<file path="src/rtl/ad3542_pkg.sv">
// Shared definitions for the AD3542 SPI writer: frame layout and FSM states.
package ad3542_pkg;

  localparam int   AD3542_FRAME_BITS = 24;
  localparam logic AD3542_WRITE_BIT  = 1'b0;

  typedef enum logic [2:0] {
    ST_IDLE,
    ST_CS_SETUP,
    ST_SHIFT,
    ST_CS_HOLD,
    ST_CS_GAP
  } ad3542_state_t;

  function automatic logic [AD3542_FRAME_BITS-1:0] build_frame(input logic [6:0]  addr,
                                                               input logic [15:0] code);
    return {AD3542_WRITE_BIT, addr, code};
  endfunction

endpackage

</file>
<file path="src/rtl/sync_fifo.sv">
// First-word-fall-through synchronous FIFO; push while full is accepted only alongside a pop.
module sync_fifo #(
  parameter int WIDTH = 16,
  parameter int DEPTH = 16
) (
  input  logic                     clk,
  input  logic                     reset,
  input  logic                     push,
  input  logic [WIDTH-1:0]         push_data,
  input  logic                     pop,
  output logic [WIDTH-1:0]         pop_data,
  output logic                     full,
  output logic                     empty,
  output logic [$clog2(DEPTH):0]   level
);

  localparam int AW = $clog2(DEPTH);

  logic [WIDTH-1:0] mem [DEPTH];
  logic [AW:0]      wr_ptr;
  logic [AW:0]      rd_ptr;
  logic             do_push;
  logic             do_pop;

  assign level    = wr_ptr - rd_ptr;
  assign full     = (level == (AW+1)'(DEPTH));
  assign empty    = (level == '0);
  assign pop_data = mem[rd_ptr[AW-1:0]];
  assign do_pop   = pop && !empty;
  assign do_push  = push && (!full || do_pop);

  always_ff @(posedge clk) begin
    if (reset) begin
      wr_ptr <= '0;
      rd_ptr <= '0;
    end else begin
      if (do_push) wr_ptr <= wr_ptr + (AW+1)'(1);
      if (do_pop)  rd_ptr <= rd_ptr + (AW+1)'(1);
    end
  end

  always_ff @(posedge clk) begin
    if (do_push) mem[wr_ptr[AW-1:0]] <= push_data;
  end

endmodule

</file>
<file path="src/rtl/ad3542_spi_writer.sv">
// Buffers sequencer DAC codes and writes each one to the AD3542 as a 24-bit mode-0 SPI frame.
module ad3542_spi_writer
  import ad3542_pkg::*;
#(
  parameter int         CLK_HALF   = 4,
  parameter int         GAP_CYCLES = 4,
  parameter logic [6:0] REG_ADDR   = 7'h2A,
  parameter int         FIFO_DEPTH = 16
) (
  input  logic                          clk,
  input  logic                          reset,
  input  logic [15:0]                   data_in,
  input  logic                          valid_in,
  input  logic                          clear_overflow,
  output logic                          busy,
  output logic                          overflow,
  output logic [$clog2(FIFO_DEPTH):0]   fifo_level,
  output logic                          spi_cs_n,
  output logic                          spi_sclk,
  output logic                          spi_sdo
);

  localparam int                PH_W     = $clog2(CLK_HALF) + 1;
  localparam logic [PH_W-1:0]   PH_LAST  = PH_W'(CLK_HALF - 1);
  localparam int                GAP_W    = $clog2(GAP_CYCLES + 1) + 1;
  localparam logic [GAP_W-1:0]  GAP_LAST = GAP_W'((GAP_CYCLES > 0) ? GAP_CYCLES - 1 : 0);
  localparam logic [4:0]        BIT_TOP  = 5'(AD3542_FRAME_BITS - 1);

  ad3542_state_t                  state, state_next;
  logic [PH_W-1:0]                phase, phase_next;
  logic [4:0]                     bit_cnt, bit_cnt_next;
  logic [GAP_W-1:0]               gap_cnt, gap_next;
  logic                           sclk_q, sclk_next;
  logic [AD3542_FRAME_BITS-1:0]   shreg, shreg_next;
  logic                           cs_n_q, sdo_q, busy_q, overflow_q;
  logic                           frame_active_next;
  logic                           fifo_pop, fifo_full, fifo_empty;
  logic [15:0]                    fifo_head;
  logic                           drop;

  sync_fifo #(
    .WIDTH (16),
    .DEPTH (FIFO_DEPTH)
  ) u_fifo (
    .clk       (clk),
    .reset     (reset),
    .push      (valid_in),
    .push_data (data_in),
    .pop       (fifo_pop),
    .pop_data  (fifo_head),
    .full      (fifo_full),
    .empty     (fifo_empty),
    .level     (fifo_level)
  );

  always_comb begin
    state_next   = state;
    phase_next   = phase;
    bit_cnt_next = bit_cnt;
    gap_next     = gap_cnt;
    sclk_next    = sclk_q;
    shreg_next   = shreg;
    fifo_pop     = 1'b0;
    unique case (state)
      ST_IDLE: begin
        if (!fifo_empty) begin
          fifo_pop   = 1'b1;
          shreg_next = build_frame(REG_ADDR, fifo_head);
          phase_next = '0;
          state_next = ST_CS_SETUP;
        end
      end
      ST_CS_SETUP: begin
        if (phase == PH_LAST) begin
          phase_next   = '0;
          sclk_next    = 1'b1;
          bit_cnt_next = BIT_TOP;
          state_next   = ST_SHIFT;
        end else begin
          phase_next = phase + PH_W'(1);
        end
      end
      ST_SHIFT: begin
        // The last bit ends on its high phase; sclk falls as the hold phase starts.
        if (phase == PH_LAST) begin
          phase_next = '0;
          if (sclk_q) begin
            sclk_next = 1'b0;
            if (bit_cnt == 5'd0) begin
              state_next = ST_CS_HOLD;
            end else begin
              shreg_next   = shreg << 1;
              bit_cnt_next = bit_cnt - 5'd1;
            end
          end else begin
            sclk_next = 1'b1;
          end
        end else begin
          phase_next = phase + PH_W'(1);
        end
      end
      ST_CS_HOLD: begin
        if (phase == PH_LAST) begin
          phase_next = '0;
          gap_next   = '0;
          state_next = (GAP_CYCLES == 0) ? ST_IDLE : ST_CS_GAP;
        end else begin
          phase_next = phase + PH_W'(1);
        end
      end
      ST_CS_GAP: begin
        if (gap_cnt == GAP_LAST) state_next = ST_IDLE;
        else                     gap_next   = gap_cnt + GAP_W'(1);
      end
      default: state_next = ST_IDLE;
    endcase
  end

  assign frame_active_next = (state_next == ST_CS_SETUP) || (state_next == ST_SHIFT) ||
                             (state_next == ST_CS_HOLD);
  assign drop = valid_in && fifo_full && !fifo_pop;

  always_ff @(posedge clk) begin
    if (reset) begin
      state      <= ST_IDLE;
      phase      <= '0;
      bit_cnt    <= '0;
      gap_cnt    <= '0;
      sclk_q     <= 1'b0;
      cs_n_q     <= 1'b1;
      sdo_q      <= 1'b0;
      busy_q     <= 1'b0;
      overflow_q <= 1'b0;
    end else begin
      state      <= state_next;
      phase      <= phase_next;
      bit_cnt    <= bit_cnt_next;
      gap_cnt    <= gap_next;
      sclk_q     <= sclk_next;
      cs_n_q     <= !frame_active_next;
      sdo_q      <= frame_active_next && shreg_next[AD3542_FRAME_BITS-1];
      busy_q     <= (state != ST_IDLE) || !fifo_empty;
      overflow_q <= drop ? 1'b1 : (clear_overflow ? 1'b0 : overflow_q);
    end
  end

  always_ff @(posedge clk) begin
    shreg <= shreg_next;
  end

  assign spi_cs_n = cs_n_q;
  assign spi_sclk = sclk_q;
  assign spi_sdo  = sdo_q;
  assign busy     = busy_q;
  assign overflow = overflow_q;

endmodule

</file>
<file path="config.mk">
export PLATFORM = asap7
export DESIGN_NAME = ad3542_spi_writer
export DESIGN_NICKNAME = d
export VERILOG_FILES = /design/src/rtl/ad3542_pkg.sv /design/src/rtl/sync_fifo.sv /design/src/rtl/ad3542_spi_writer.sv
export SDC_FILE = /design/constraint.sdc
export NUM_CORES = 1
export LEC_CHECK = 0
export BUFFER_PORTS_ARGS = -buffer_cell BUFx2_ASAP7_75t_R
export CORE_UTILIZATION = 42
export CORNER = WC
export DETAILED_ROUTE_END_ITERATION = 16
export GPL_TIMING_DRIVEN = 1
export PLACE_DENSITY = 0.56
export SYNTH_ARGS = -nofsm -noshare
export SYNTH_HDL_FRONTEND = slang
export SYNTH_SLANG_ARGS = --single-unit
</file>
<file path="constraint.sdc">
# times in ps, capacitances in fF
create_clock -name clk -period 1790 [get_ports clk]
set_input_delay 447.5 -clock clk [delete_from_list [all_inputs] [get_ports clk]]
set_output_delay 447.5 -clock clk [all_outputs]
set_load 5 [all_outputs]
</file>
# --- Word-level counts from Yosys, hierarchy flattened ---
# Memories as Yosys holds them, arrays and structs flattened. A register that Yosys moved wholly into a read port is not among the register bits.
# Index checks and enable logic that the tools add are counted.
totals:
  ram_bits: 256
  inputBits: 20
  output_inout_bits: 10
  memories: 1
  ff_bits: 54
op_classes:
  reduce_logical: 28
  addsub: 6
  muxes: 36
  eq_ne: 17
mem_list:
  columns: ["name", "words", "word_bits", "rd", "rd_ports_with_merged_regs", "wr", "line", "source"]
  rows:
  - ["u_fifo.mem", 16, 16, 1, 1, 1, "sync_fifo.sv:19", "logic [WIDTH-1:0] mem [DEPTH];"]
op_table:
  columns: ["op", "n"]
  rows:
  - ["2-to-1 mux 24 bit", 4]
  - ["one-hot mux 24 bit (2 select lines)", 1]
  - ["2-to-1 mux 3 bit", 9]
  - ["2-to-1 mux 5 bit", 4]
  - ["2-to-1 mux 4 bit", 4]
  - ["equality test 3 x 2 -> 1 bit, second input constant", 5]
  - ["one-hot mux 3 bit (5 select lines)", 1]
  - ["inequality test 2 bit, second input constant", 7]
  - ["adder 5 x 1 -> 5 bit, second input constant", 2]
  - ["logical NOT 5 bit", 2]
  - ["one-hot mux 5 bit (2 select lines)", 1]
  - ["AND reduction 5 bit", 2]
  - ["nonzero test 2 bit", 5]
  - ["2-to-1 mux 1 bit", 9]
  - ["one-hot mux 4 bit (2 select lines)", 1]
  - ["equality test 3 x 1 -> 1 bit, second input constant", 2]
  - ["one-hot mux 3 bit (2 select lines)", 1]
  - ["AND reduction 3 bit", 2]
  - ["equality test 5 bit, second input constant", 1]
  - ["logical AND 1 bit", 5]
  - ["subtractor 5 x 1 -> 5 bit, second input constant", 1]
  - ["subtractor 5 bit", 1]
  - ["adder 4 x 1 -> 4 bit, second input constant", 1]
  - ["equality test 4 x 2 -> 1 bit, second input constant", 1]
  - ["other kinds (9)", 15]

# --- Logic depth before layout (Yosys ltp) ---
# Gate-level depths: netlist (run 1).
depth:
  depth_word: 9
  ltp_mapped: 15
  depth_no_buf: 10

# --- Cells and area by module ---
# From an unflattened synthesis (run 1), not the netlist that was laid out.
unflattened:
  cells_unflattened: 1901
  area_unflattened_um2: 227.783
by_module_without_submodules:
  columns: ["mod", "instances", "area_each_um2", "cells_each"]
  rows:
  - ["sync_fifo", 1, 192.675, 1647]
  - ["ad3542_spi_writer", 1, 35.109, 254]

# --- Worst setup path after synthesis (run 1) ---
# No wires, ideal clock.
synth_path:
  path_kind: "reg2out"
  from: "register u_fifo.rd_ptr[0]"
  to: "output port fifo_level[1]"
  path_stages_with_launch: 5
  arrival_ps: 418.3
  slack_ps: 924.2
  path_cell_list: "DFFHQNx1 -> BUFx2 -> INVx1 -> AND2x2 -> FAx1"
synth_between:
  elab_chain_len: 1
synth_rtl:
  columns: ["item", "line", "source"]
  rows:
  - ["from (decl)", "sync_fifo.sv:21", "logic [AW:0] rd_ptr;"]
  - ["from (signal assigned)", "sync_fifo.sv:38", "if (do_pop) rd_ptr <= rd_ptr + (AW+1)'(1);"]
  - ["subtractor 5 bit", "sync_fifo.sv:25", "assign level = wr_ptr - rd_ptr;"]
  - ["to (decl)", "ad3542_spi_writer.sv:17", "output logic [$clog2(FIFO_DEPTH):0] fifo_level,"]
# No other way between the ends.

# --- Final worst setup path (run 1) ---
layout_path:
  from: "register u_fifo.rd_ptr[0]"
  to: "output port fifo_level[4]"
# Same word-level chain as after synthesis.

==> results of run 1 <==
[worst max-delay path by stage]
stage               slack (ps)       endpoint                           from  cells after the start
global route               723  fifo_level[4]  u_fifo.rd_ptr[0]$_SDFFE_PP0P_                      7
CTS                        746  fifo_level[4]  u_fifo.rd_ptr[0]$_SDFFE_PP0P_                      7
floorplan                  924  fifo_level[1]  u_fifo.rd_ptr[0]$_SDFFE_PP0P_                      4
detailed placement         888  fifo_level[4]  u_fifo.rd_ptr[0]$_SDFFE_PP0P_                      7
finish                     751  fifo_level[4]  u_fifo.rd_ptr[0]$_SDFFE_PP0P_                      7
global placement           894  fifo_level[4]  u_fifo.rd_ptr[0]$_SDFFE_PP0P_                      7
[synth_stat cells (12+ instances only)]
cell type	count
AND2x2_ASAP7_75t_R	19
NAND2x1_ASAP7_75t_R	378
AOI21x1_ASAP7_75t_R	12
AO21x2_ASAP7_75t_R	18
AND3x1_ASAP7_75t_R	56
OA211x2_ASAP7_75t_R	137
DFFHQNx1_ASAP7_75t_R	314
OA21x2_ASAP7_75t_R	252
AO21x1_ASAP7_75t_R	36
BUFx3_ASAP7_75t_R	22
OR3x1_ASAP7_75t_R	57
OR5x1_ASAP7_75t_R	19
NOR2x1_ASAP7_75t_R	13
INVx1_ASAP7_75t_R	172
BUFx2_ASAP7_75t_R	112
[final cells by class]
cell class	instances	area [sq um]	area share, %
well taps	166	4.84	2.18
inverters	174	7.67	3.46
flip-flops and latches	314	91.6	41.3
clock inverters	5	0.467	0.211
repair buffers	46	3.44	1.55
clock buffers	29	7.77	3.51
multi-input cells	1070	106	47.7
[power groups by stage]
stage,registers (mW),clock network [mW],logic (mW)
finish,0.239,0.131,0.182
detailed placement,0.244,0,0.182
floorplan,0.238,0,0.170
global placement,0.244,0,0.181
global route,0.240,0.137,0.191
CTS,0.239,0.133,0.182
[state kept, by name, summed over array words and instances (netlist names), named ones only]
register       count
u_fifo.wr_ptr      5
gap_cnt            4
state              3
spi_sdo            1
bit_cnt            5
spi_sclk           1
busy               1
u_fifo.mem       256
overflow           1
u_fifo.rd_ptr      5
phase              3
shreg             24
spi_cs_n           1
[routing by layer]
layer,part of all wire [%],global-route usage (%),routed length [um],vias up
M7,0,0,0,-
M6,0,0,0,0
M5,1.4,1.14,65,0
M4,7.1,1.74,334,66
M3,48,18.1,2240,580
M2,44,22.7,2080,7994
M1,-,-,-,5524
[logic make-up after synthesis]
family                   Yosys count  share of synthesized area (%)
AND/OR/NAND/NOR                  567                           23.5
flip-flops                       314                           42.3
buffers and inverters            318                           8.83
AO/OA/AOI/OAI                    494                           24.7
adder cells (fa/ha/maj)            1                         0.0943
XOR/XNOR                           8                          0.600
==> impl_table.tex, run 1 <==
\begin{tabular}{lr}
\hline
Metric & Value \\
\hline
\multicolumn{2}{l}{\textbf{Setup path}} \\
\quad R2R Path End & u\_fifo.mem[4][2]\$\_DFFE\_PP\_ \\
\quad Element type at the critical path end & output pin \\
\quad Cell family with most CP delay & flip-flops \\
\quad Worst reg-to-reg setup slack & a little under 900 ps \\
\quad Kind of launch point of the worst setup path & register \\
\quad Worst endpoint required time & around 1300 ps \\
\quad WP buf/inv & 2 \\
\quad Crit-path cells & INVx1 > AND2x2 > FAx1 > OR2x2 > AO221x1 > AO22x2 > BUFx2 \\
\quad CP peak stage delay & $\sim$110 ps \\
\quad R2r startpoint & u\_fifo.rd\_ptr[0]\$\_SDFFE\_PP0P\_ \\
\quad Arr. time, crit path & 592 ps \\
\quad Class of the most critical setup path & reg -> out \\
\quad Count of cells along the worst register-to-register path & 10 \\
\quad Slowest CP cell & DFFHQNx1\_ASAP7\_75t\_R \\
\quad Critical path fanouts, max & 7 \\
\multicolumn{2}{l}{\textbf{STA}} \\
\quad Fin crit share & between 50 and 60\% \\
\quad Actual slew at the worst max-slew pin & around 270 ps \\
\quad Largest clock skew in the final design & between 10 and 15 ps \\
\quad Unrepaired setup endpoints after global routing & false \\
\quad Setup TNS & 0 ps \\
\quad Clock period minus final worst setup slack & 1039 ps \\
\quad \# setup viols final & 0 \\
\quad Worst setup margin & between 700 and 800 ps \\
\quad Slew margin rel. & between 10\% and 20\% \\
\quad Maximum clock frequency & a little under 1000 MHz \\
\quad Fin. max-slew vios & 0 \\
\quad Number of hold-slack violations in the final timing report & 0 \\
\quad Worst hold-check slack & 75.0 ps \\
\multicolumn{2}{l}{\textbf{Clock network}} \\
\quad Later-pin clock latency in the skew report & roughly 130 ps \\
\quad Number of sinks handled by clock tree synthesis & 314 \\
\quad Post-CTS clock slew at the launch and capture registers of the worst setup and hold paths & 22 ps \\
\quad Root buf cell & BUFx8\_ASAP7\_75t\_R \\
\quad Cts bufs inserted & 19 \\
\quad Post-CTS Setup Bufs & 0 \\
\quad TritonCTS clock tree & built \\
\quad Number of buffers on the longest clock path & 3 \\
\quad H-tree depth & 1 \\
\quad Resized cells post-CTS & 0 \\
\quad Hold-fix buffer count after cts & 0 \\
\multicolumn{2}{l}{\textbf{Global routing}} \\
\quad Wire length of the first global-routing pass & about 7000 um \\
\quad Final global-route overflow total & 0 \\
\quad Via count of the first global-routing pass & 12.1k \\
\quad Maximum number of pins on one net before global-route repair & 68 \\
\quad Total routing resource utilization after global routing & under 10\% \\
\multicolumn{2}{l}{\textbf{Routing}} \\
\quad Average wire length per cell after detail routing & roughly 2.6 um \\
\quad DRC marker count from the first detailed-route iteration & 346 \\
\quad Count of unresolved DRC violations after routing & 0 \\
\quad DRT Wirelength & between 4000 and 5000 um \\
\quad Post-detailed-route count of antenna-violating nets & 0 \\
\quad 1st-pass router iterations & 4 \\
\quad DR vias/cell & $\sim$7.9 \\
\quad Vias after detailed routing & around 14k \\
\multicolumn{2}{l}{\textbf{Synthesis}} \\
\quad Post-synthesis sequential area ratio & between 40\% and 50\% \\
\quad Yosys top cell area share & a little over two fifths \\
\quad Synthesis-stage register bit count & roughly 310 \\
\quad Number of instances in the synthesized netlist & between 1.5k and 2k \\
\quad Most used flip-flop cell after synthesis & DFFHQNx1\_ASAP7\_75t\_R \\
\quad Synth area leaders & DFFHQNx1\_ASAP7\_75t\_R 42\%, NAND2x1\_ASAP7\_75t\_R 15\%, OA21x2\_ASAP7\_75t\_R 12\% \\
\quad Number of distinct library cells after synthesis & 41 \\
\quad Syn\_nets & between 1.5k and 2k \\
\quad Share of flip-flops with an asynchronous set or reset & 0\% \\
\quad Average instance area after synthesis & 0.127 sq um \\
\quad Largest area contributor in the synthesized netlist & DFFHQNx1\_ASAP7\_75t\_R \\
\quad Synthesized cell area & between 200 and 250 sq um \\
\quad Number of warning messages in the yosys log & 1 \\
\multicolumn{2}{l}{\textbf{Pwr}} \\
\quad Leakage Power & about 2800 nW \\
\quad Switching power total & between 0.15 and 0.2 mW \\
\quad Share of power burned in the clock network & a little under a quarter \\
\quad Part of the total power dissipated in sequential elements & between 40\% and 50\% \\
\quad Internal power & $\sim$0.38 mW \\
\quad Power after layout & $\sim$0.55 mW \\
\quad Areal power density over the cells & 2490 mW/mm\^{}2 \\
\quad Share of total power consumed by net switching & 30.9\% \\
\quad Peak supply drop & 1.15 mV \\
\quad Combinational group share of total power & between 30\% and 40\% \\
\multicolumn{2}{l}{\textbf{Min path}} \\
\quad Class of the tightest hold or removal check & reg -> reg \\
\quad Cell count of the worst hold path & 1 \\
\quad Startpoint of the most critical hold path & shreg[17]\$\_DFFE\_PP\_ \\
\quad Terminating pin of the worst hold path & shreg[18]\$\_DFFE\_PP\_ \\
\multicolumn{2}{l}{\textbf{Floorplan}} \\
\quad Top-Level Pins & 30 \\
\quad Chip Width & roughly 25 um \\
\quad Die height & about 25 um \\
\quad Placement row count & slightly above 80 \\
\quad Starting density of the core & about 43\% \\
\quad Die area & 610 sq um \\
\quad Core Region & 507 sq um \\
\multicolumn{2}{l}{\textbf{Layout}} \\
\quad Number of cells in the finished layout apart from fillers & 1804 \\
\quad Final Core Density & 43.7\% \\
\quad Layout cell share with drive strength beyond 1 & 33.6\% \\
\quad Antenna cells & 0 \\
\quad Area growth syn-to-layout & 2.42\% \\
\quad Non-Filler Cell Area, Final & between 200 and 250 sq um \\
\quad Fillers & about 2.5k \\
\quad Layout Nets & between 1.5k and 2k \\
\quad Most frequent cells in the layout & 378 x NAND2x1\_ASAP7\_75t\_R, 311 x DFFHQNx1\_ASAP7\_75t\_R, 252 x OA21x2\_ASAP7\_75t\_R \\
\quad Most frequent standard cell in the layout excluding fill and tap cells & NAND2x1\_ASAP7\_75t\_R \\
\multicolumn{2}{l}{\textbf{Job}} \\
\quad Max-cap viol count & 0 \\
\multicolumn{2}{l}{\textbf{Placement}} \\
\quad Pre-CTS worst setup slack & between 800 and 900 ps \\
\quad Placement Cell Area & about 210 sq um \\
\quad Detailed-placement wirelength estimate & 2950 um \\
\quad \# placed instances & approximately 1.8k \\
\quad Number of port buffers & 29 \\
\quad Placer's final routability congestion estimate & $\sim$0.55 \\
\multicolumn{2}{l}{\textbf{Run status}} \\
\quad Status & finished clean \\
\hline
\end{tabular}
Power figures use the tool's default switching activity.
==> run 2: changes to the inputs <==
Settings changed: PLACE_DENSITY 0.56 to 0.59.
Clock period 1790 ps to 890 ps, I/O delays scaled along.
==> impl_table.tex, run 2 (synthesis results as in run 1) <==
\begin{tabular}{lr}
\hline
Metric & Value \\
\hline
\multicolumn{2}{l}{\textbf{Global routing}} \\
\quad M2 usage in global routing & 22.3\% (-0.40 points) \\
\quad Total routing resource utilization after global routing & 8.59\% (-0.40 points) \\
\quad Grt M4 use & 1.50\% (-0.24 points) \\
\quad Via count of the first global-routing pass & 12.1k (unchanged) \\
\quad Maximum number of pins on one net before global-route repair & 78 (+15\%) \\
\quad M3 track demand over resource in global routing & 16.8\% (-1.3 points) \\
\quad Wire length of the first global-routing pass & 6780 um (-2.4\%) \\
\quad Final global-route overflow total & 0 (unchanged) \\
\quad GRT Max-Usage Layer & M2 \\
\multicolumn{2}{l}{\textbf{Run status}} \\
\quad Status & finished clean \\
\multicolumn{2}{l}{\textbf{Layout}} \\
\quad Number of flip-flops in the largest register & 256 (unchanged) \\
\quad Number of cells in the finished layout apart from fillers & 1807 (+0.17\%) \\
\quad Most frequent standard cell in the layout excluding fill and tap cells & NAND2x1\_ASAP7\_75t\_R \\
\quad Most frequent cells in the layout & 378 x NAND2x1\_ASAP7\_75t\_R, 311 x DFFHQNx1\_ASAP7\_75t\_R, 252 x OA21x2\_ASAP7\_75t\_R \\
\quad Area growth syn-to-layout & 2.43\% (about the same) \\
\quad Non-Filler Cell Area, Final & 222 sq um (about the same) \\
\quad Fillers & 2470 (-1.4\%) \\
\quad Layout cell share with drive strength beyond 1 & 33.7\% (+0.12 points) \\
\quad Antenna cells & 0 (unchanged) \\
\quad Final Core Density & 43.7\% (about the same) \\
\quad Layout Nets & 1650 (+0.24\%) \\
\multicolumn{2}{l}{\textbf{Setup path}} \\
\quad Worst endpoint required time & 987 ps (-355 ps) \\
\quad Slowest CP cell & DFFHQNx1\_ASAP7\_75t\_R \\
\quad CP peak stage delay & 114 ps (about the same) \\
\quad Element type at the critical path end & register \\
\quad Crit-path cells & INVx1 > AND2x2 > FAx1 > XNOR2x1 > XNOR2x2 > NOR3x1 > AND4x1 > BUFx3 > AOI21x1 > NAND2x2 > AO21x2 \\
\quad Arr. time, crit path & 915 ps (+323 ps) \\
\quad Critical path fanouts, max & 18 (+11) \\
\quad Class of the most critical setup path & reg -> reg \\
\quad Kind of launch point of the worst setup path & register \\
\multicolumn{2}{l}{\textbf{Pwr}} \\
\quad Areal power density over the cells & 4930 mW/mm\^{}2 (+98\%) \\
\quad Power after layout & 1.09 mW (+98\%) \\
\quad Leakage Power & 2820 nW (+0.29\%) \\
\quad Peak supply drop & 1.66 mV (+45\%) \\
\multicolumn{2}{l}{\textbf{Placement}} \\
\quad \# placed instances & 1774 (+0.23\%) \\
\quad Placer's final routability congestion estimate & 0.547 (-0.98\%) \\
\quad Number of port buffers & 29 (unchanged) \\
\quad Placement Cell Area & 214 sq um (+0.40\%) \\
\quad Detailed-placement wirelength estimate & 2870 um (-2.7\%) \\
\multicolumn{2}{l}{\textbf{STA}} \\
\quad Clock period minus final worst setup slack & roughly 820 ps \\
\quad Slew margin rel. & 19.7\% (+5.2 points) \\
\quad Unrepaired setup endpoints after global routing & false \\
\quad Maximum clock frequency & between 1000 and 1500 MHz \\
\quad Fin crit share & 91.9\% \\
\quad Fin. max-slew vios & 0 (unchanged) \\
\quad \# setup viols final & 0 (unchanged) \\
\quad Setup TNS & 0 ps (unchanged) \\
\quad Actual slew at the worst max-slew pin & 257 ps (-16.8 ps) \\
\quad Number of hold-slack violations in the final timing report & 0 (unchanged) \\
\quad Largest clock skew in the final design & 11.1 ps (-1.24 ps) \\
\multicolumn{2}{l}{\textbf{Min path}} \\
\quad Class of the tightest hold or removal check & reg -> reg \\
\multicolumn{2}{l}{\textbf{Clock network}} \\
\quad H-tree depth & 1 (unchanged) \\
\quad Hold-fix buffer count after cts & 0 (unchanged) \\
\quad Number of buffers on the longest clock path & 3 (unchanged) \\
\quad Later-pin clock latency in the skew report & 124 ps (-4 ps) \\
\quad TritonCTS clock tree & built \\
\quad Number of sinks handled by clock tree synthesis & 314 (unchanged) \\
\quad Cts bufs inserted & 19 (unchanged) \\
\quad Resized cells post-CTS & 0 (unchanged) \\
\quad Post-CTS clock slew at the launch and capture registers of the worst setup and hold paths & 22 ps (about the same) \\
\quad Root buf cell & BUFx8\_ASAP7\_75t\_R \\
\quad Post-CTS Setup Bufs & 0 (unchanged) \\
\multicolumn{2}{l}{\textbf{Routing}} \\
\quad DRT Wirelength & 4480 um (-5.2\%) \\
\quad Vias after detailed routing & 14.2k (+0.19\%) \\
\quad Post-detailed-route count of antenna-violating nets & 0 (unchanged) \\
\quad DR vias/cell & 7.85 (about the same) \\
\quad DRC marker count from the first detailed-route iteration & 259 (-25\%) \\
\quad 1st-pass router iterations & 4 (unchanged) \\
\quad Average wire length per cell after detail routing & 2.48 um (-5.3\%) \\
\quad Count of unresolved DRC violations after routing & 0 (unchanged) \\
\multicolumn{2}{l}{\textbf{Floorplan}} \\
\quad Starting density of the core & 42.7\% (unchanged) \\
\quad Core Region & 507 sq um (unchanged) \\
\quad Die area & 610 sq um (unchanged) \\
\quad Top-Level Pins & 30 (unchanged) \\
\quad Placement row count & 83 (unchanged) \\
\quad Die height & 24.7 um (unchanged) \\
\quad Chip Width & 24.7 um (unchanged) \\
\multicolumn{2}{l}{\textbf{Job}} \\
\quad Max-cap viol count & 0 (unchanged) \\
\hline
\end{tabular}
[run 2: worst paths after layout]
check / from / endpoint / slack (ps) / cells after the start
min: shreg[19]$_DFFE_PP_ / shreg[20]$_DFFE_PP_ / 71 / 1
min reg2reg: shreg[19]$_DFFE_PP_ / shreg[20]$_DFFE_PP_ / 71 / 1
max reg2reg: u_fifo.rd_ptr[0]$_SDFFE_PP0P_ / u_fifo.mem[7][8]$_DFFE_PP_ / 72 / 11
max: u_fifo.rd_ptr[0]$_SDFFE_PP0P_ / u_fifo.mem[7][8]$_DFFE_PP_ / 72 / 11
[run 2: final cells by class]
| class | count | area [sq um] | area share (%) |
|---|---|---|---|
| Inverter | 174 | 7.67 | 3.46 |
| Clock buffer | 31 | 7.25 | 3.27 |
| Sequential cell | 314 | 91.6 | 41.3 |
| Tap cell | 166 | 4.84 | 2.18 |
| Multi-Input combinational cell | 1070 | 106 | 47.7 |
| Timing Repair Buffer | 50 | 4.30 | 1.94 |
| Clock inverter | 2 | 0.146 | 0.0658 |
[run 2: per-layer routing]
layer	vias to the layer above	routed length, um	part of all wire, %
M7	-	0	0
M6	0	0	0
M5	0	83	1.9
M4	70	288	6.4
M3	534	2090	47
M2	8056	2010	45
M1	5531	-	-
[run 2: power by group]
group,internal (mW),switching [mW]
Combinational,0.184,0.186
Clock,0.131,0.113
Sequential,0.433,0.0421
[run 2: metrics by stage]
stage	setup WS, ps	hold WS, ps
3_3_place_gp	98.6	74.7
3_5_place_dp	81.8	75.7
6_report	72.4	70.8
5_1_grt	38.6	72.4
4_1_cts	71.9	70.5
2_1_floorplan	132	73.1
[run 2: worst max-delay path: cells and delay by family, from the launching register on]
| kind | cells | cell delay (ps) |
|---|---|---|
| AND/OR/NAND/NOR | 4 | 220 |
| AO/OA/AOI/OAI | 2 | 144 |
| XOR/XNOR | 2 | 126 |
| flip-flops | 1 | 114 |
| buffers and inverters | 2 | 92 |
| adder cells (fa/ha/maj) | 1 | 82 |
==> run 3: changes to the inputs <==
Settings changed: CAP_MARGIN set to 20, GPL_TIMING_DRIVEN 1 to unset.
Clock period 890 ps to 675 ps, I/O delays scaled along.
==> impl_table.tex, run 3 (synthesis results as in run 1) <==
\begin{tabular}{lr}
\hline
Metric & Value \\
\hline
\multicolumn{2}{l}{\textbf{Run status}} \\
\quad Status & finished clean \\
\multicolumn{2}{l}{\textbf{Layout}} \\
\quad Layout Nets & 1688 (+2.3\%) \\
\quad Most frequent standard cell in the layout excluding fill and tap cells & NAND2x1\_ASAP7\_75t\_R \\
\quad Number of cells in the finished layout apart from fillers & 1846 (+2.2\%) \\
\quad Most frequent cells in the layout & 378 x NAND2x1\_ASAP7\_75t\_R, 311 x DFFHQNx1\_ASAP7\_75t\_R, 252 x OA21x2\_ASAP7\_75t\_R \\
\quad Area growth syn-to-layout & 4.60\% \\
\quad Non-Filler Cell Area, Final & 226 sq um (+2.1\%) \\
\quad Number of flip-flops in the largest register & 256 (unchanged) \\
\quad Antenna cells & 0 (unchanged) \\
\quad Layout cell share with drive strength beyond 1 & 35.4\% (+1.7 points) \\
\multicolumn{2}{l}{\textbf{STA}} \\
\quad Worst setup margin & 12.2 ps (-60.2 ps) \\
\quad Unrepaired setup endpoints after global routing & true \\
\quad Maximum clock frequency & $\sim$1500 MHz \\
\quad Slew margin rel. & 20.5\% (+0.85 points) \\
\quad Largest clock skew in the final design & 12.2 ps (+1.16 ps) \\
\quad Number of hold-slack violations in the final timing report & 0 (unchanged) \\
\quad Clock period minus final worst setup slack & about 660 ps \\
\quad Actual slew at the worst max-slew pin & 254 ps (-2.72 ps) \\
\quad Fin crit share & a little over nine tenths \\
\quad Fin. max-slew vios & 0 (unchanged) \\
\quad \# setup viols final & 0 (unchanged) \\
\quad Worst hold-check slack & 71.8 ps (+1.01 ps) \\
\multicolumn{2}{l}{\textbf{Floorplan}} \\
\quad Top-Level Pins & 30 (unchanged) \\
\quad Chip Width & 24.7 um (unchanged) \\
\quad Starting density of the core & 42.7\% (unchanged) \\
\quad Die area & 610 sq um (unchanged) \\
\quad Die height & 24.7 um (unchanged) \\
\quad Core Region & 507 sq um (unchanged) \\
\quad Placement row count & 83 (unchanged) \\
\multicolumn{2}{l}{\textbf{Clock network}} \\
\quad TritonCTS clock tree & built \\
\quad Number of buffers on the longest clock path & 3 (unchanged) \\
\quad Post-CTS clock slew at the launch and capture registers of the worst setup and hold paths & 23 ps (about the same) \\
\quad Root buf cell & BUFx8\_ASAP7\_75t\_R \\
\quad Number of sinks handled by clock tree synthesis & 314 (unchanged) \\
\quad Cts bufs inserted & 20 (+1) \\
\quad Hold-fix buffer count after cts & 0 (unchanged) \\
\quad Later-pin clock latency in the skew report & 129 ps (+5 ps) \\
\quad H-tree depth & 1 (unchanged) \\
\multicolumn{2}{l}{\textbf{Setup path}} \\
\quad Class of the most critical setup path & reg -> out \\
\quad Worst endpoint required time & 506 ps (-481 ps) \\
\quad Worst reg-to-reg setup slack & 30 ps (-42 ps) \\
\quad Worst Setup SP & u\_fifo.rd\_ptr[0]\$\_SDFFE\_PP0P\_ \\
\quad Kind of launch point of the worst setup path & register \\
\quad R2R Path End & u\_fifo.mem[7][10]\$\_DFFE\_PP\_ \\
\quad R2r startpoint & u\_fifo.rd\_ptr[0]\$\_SDFFE\_PP0P\_ \\
\quad Arr. time, crit path & 494 ps (-421 ps) \\
\quad CP endpoint & fifo\_level[4] \\
\quad Critical path fanouts, max & 5 (-13) \\
\quad Element type at the critical path end & output pin \\
\quad Count of cells along the worst register-to-register path & 13 (+2) \\
\multicolumn{2}{l}{\textbf{Routing}} \\
\quad Sum of routed wire segments on M2 & 2000 um (-0.89\%) \\
\quad DRC marker count from the first detailed-route iteration & 367 (+42\%) \\
\quad DRT Wirelength & 4620 um (+3.3\%) \\
\quad Post-detailed-route count of antenna-violating nets & 0 (unchanged) \\
\quad 1st-pass router iterations & 4 (unchanged) \\
\quad Vias after detailed routing & 14.4k (+1.4\%) \\
\quad Routed wl M4 & 317 um (+10\%) \\
\quad DR vias/cell & 7.79 (-0.75\%) \\
\quad Count of unresolved DRC violations after routing & 0 (unchanged) \\
\quad Average wire length per cell after detail routing & 2.50 um (+1.1\%) \\
\quad Detailed-routed wire length on M3 & 2220 um (+6.1\%) \\
\multicolumn{2}{l}{\textbf{Placement}} \\
\quad Placer's final routability congestion estimate & 0.555 (+1.4\%) \\
\quad \# placed instances & 1805 (+1.7\%) \\
\quad Detailed-placement wirelength estimate & 2980 um (+3.8\%) \\
\quad Placement Cell Area & 217 sq um (+1.4\%) \\
\quad Pre-CTS worst setup slack & 9.34 ps (-72.4 ps) \\
\quad Number of port buffers & 29 (unchanged) \\
\multicolumn{2}{l}{\textbf{Pwr}} \\
\quad Switching power total & 0.459 mW (+35\%) \\
\quad Share of total power consumed by net switching & 31.0\% (-0.25 points) \\
\quad Combinational group share of total power & 34.7\% (+0.6 points) \\
\quad Internal power & 1.02 mW (+36\%) \\
\quad Share of power burned in the clock network & 23.3\% (+1.0 points) \\
\quad Leakage Power & 2930 nW (+3.9\%) \\
\quad Power after layout & 1.48 mW (+36\%) \\
\quad Areal power density over the cells & 6550 mW/mm\^{}2 (+33\%) \\
\quad Part of the total power dissipated in sequential elements & 42.0\% (-1.6 points) \\
\quad Peak supply drop & 2.81 mV (+69\%) \\
\multicolumn{2}{l}{\textbf{Global routing}} \\
\quad Total routing resource utilization after global routing & 8.95\% (+0.36 points) \\
\quad Final global-route overflow total & 0 (unchanged) \\
\quad Via count of the first global-routing pass & 12.6k (+4.6\%) \\
\quad Maximum number of pins on one net before global-route repair & 90 (+15\%) \\
\quad Wire length of the first global-routing pass & 7020 um (+3.5\%) \\
\multicolumn{2}{l}{\textbf{Min path}} \\
\quad Class of the tightest hold or removal check & reg -> reg \\
\quad Startpoint of the most critical hold path & shreg[19]\$\_DFFE\_PP\_ \\
\multicolumn{2}{l}{\textbf{Job}} \\
\quad Max-cap viol count & 0 (unchanged) \\
\hline
\end{tabular}
==> run 3: cell type report <==
class / instances / area (sq um)
tap: 166 / 4.84
timing repair buffer: 87 / 7.93
fill: 2544 / 281
clock inverter: 3 / 0.496
multi-input combinational: 1070 / 106
sequential: 314 / 91.6
clock buffer: 32 / 7.86
inverter: 174 / 7.71
==> run 3: per-stage QoR <==
stage | util (%) | TNS (ps)
3_5_place_dp | 42.8 | 0
2_1_floorplan | - | -5628
4_1_cts | 44.6 | 0
6_report | 44.6 | 0
3_3_place_gp | 42.8 | 0
5_1_grt | 44.6 | -7.34
==> run 3: how the worst min path moves through the flow <==
stage / end / slack, ps / cells after the start
floorplan: shreg[18]$_DFFE_PP_ / 73 / 1
global placement: shreg[20]$_DFFE_PP_ / 77 / 1
detailed placement: shreg[18]$_DFFE_PP_ / 76 / 1
CTS: shreg[20]$_DFFE_PP_ / 73 / 1
global route: shreg[20]$_DFFE_PP_ / 76 / 1
finish: shreg[20]$_DFFE_PP_ / 72 / 1
==> run 3: worst max-delay path, cell delays in order (launching register included) <==
cell and delay, ps:
DFFHQNx1_ASAP7_75t_R 92, INVx3_ASAP7_75t_R 19, AND2x4_ASAP7_75t_R 30, FAx1_ASAP7_75t_R 28, BUFx6f_ASAP7_75t_R 40, OR2x2_ASAP7_75t_R 34, AO221x1_ASAP7_75t_R 42, AO22x2_ASAP7_75t_R 47
BUFx6f_ASAP7_75t_R 33
==> run 3: power by group through the flow <==
stage,clock network (mW),logic (mW),registers (mW)
after floorplan,0,0.453,0.629
after global placement,0,0.501,0.638
after detailed placement,0,0.503,0.638
after CTS,0.349,0.511,0.624
after global routing,0.362,0.539,0.627
final,0.345,0.514,0.623
==> run 3: routing by layer <==
metal	up-vias	track usage, %
M4	66	1.57
M7	-	0
M3	574	18.1
M6	0	0
M2	8138	22.3
M5	2	1.53
M1	5608	-
==> run 3: timing repair <==
item	CTS	global route
setup buffers	3	3
pin swaps	1	1
setup endpoints to repair	4	3
gates resized for setup	4	5
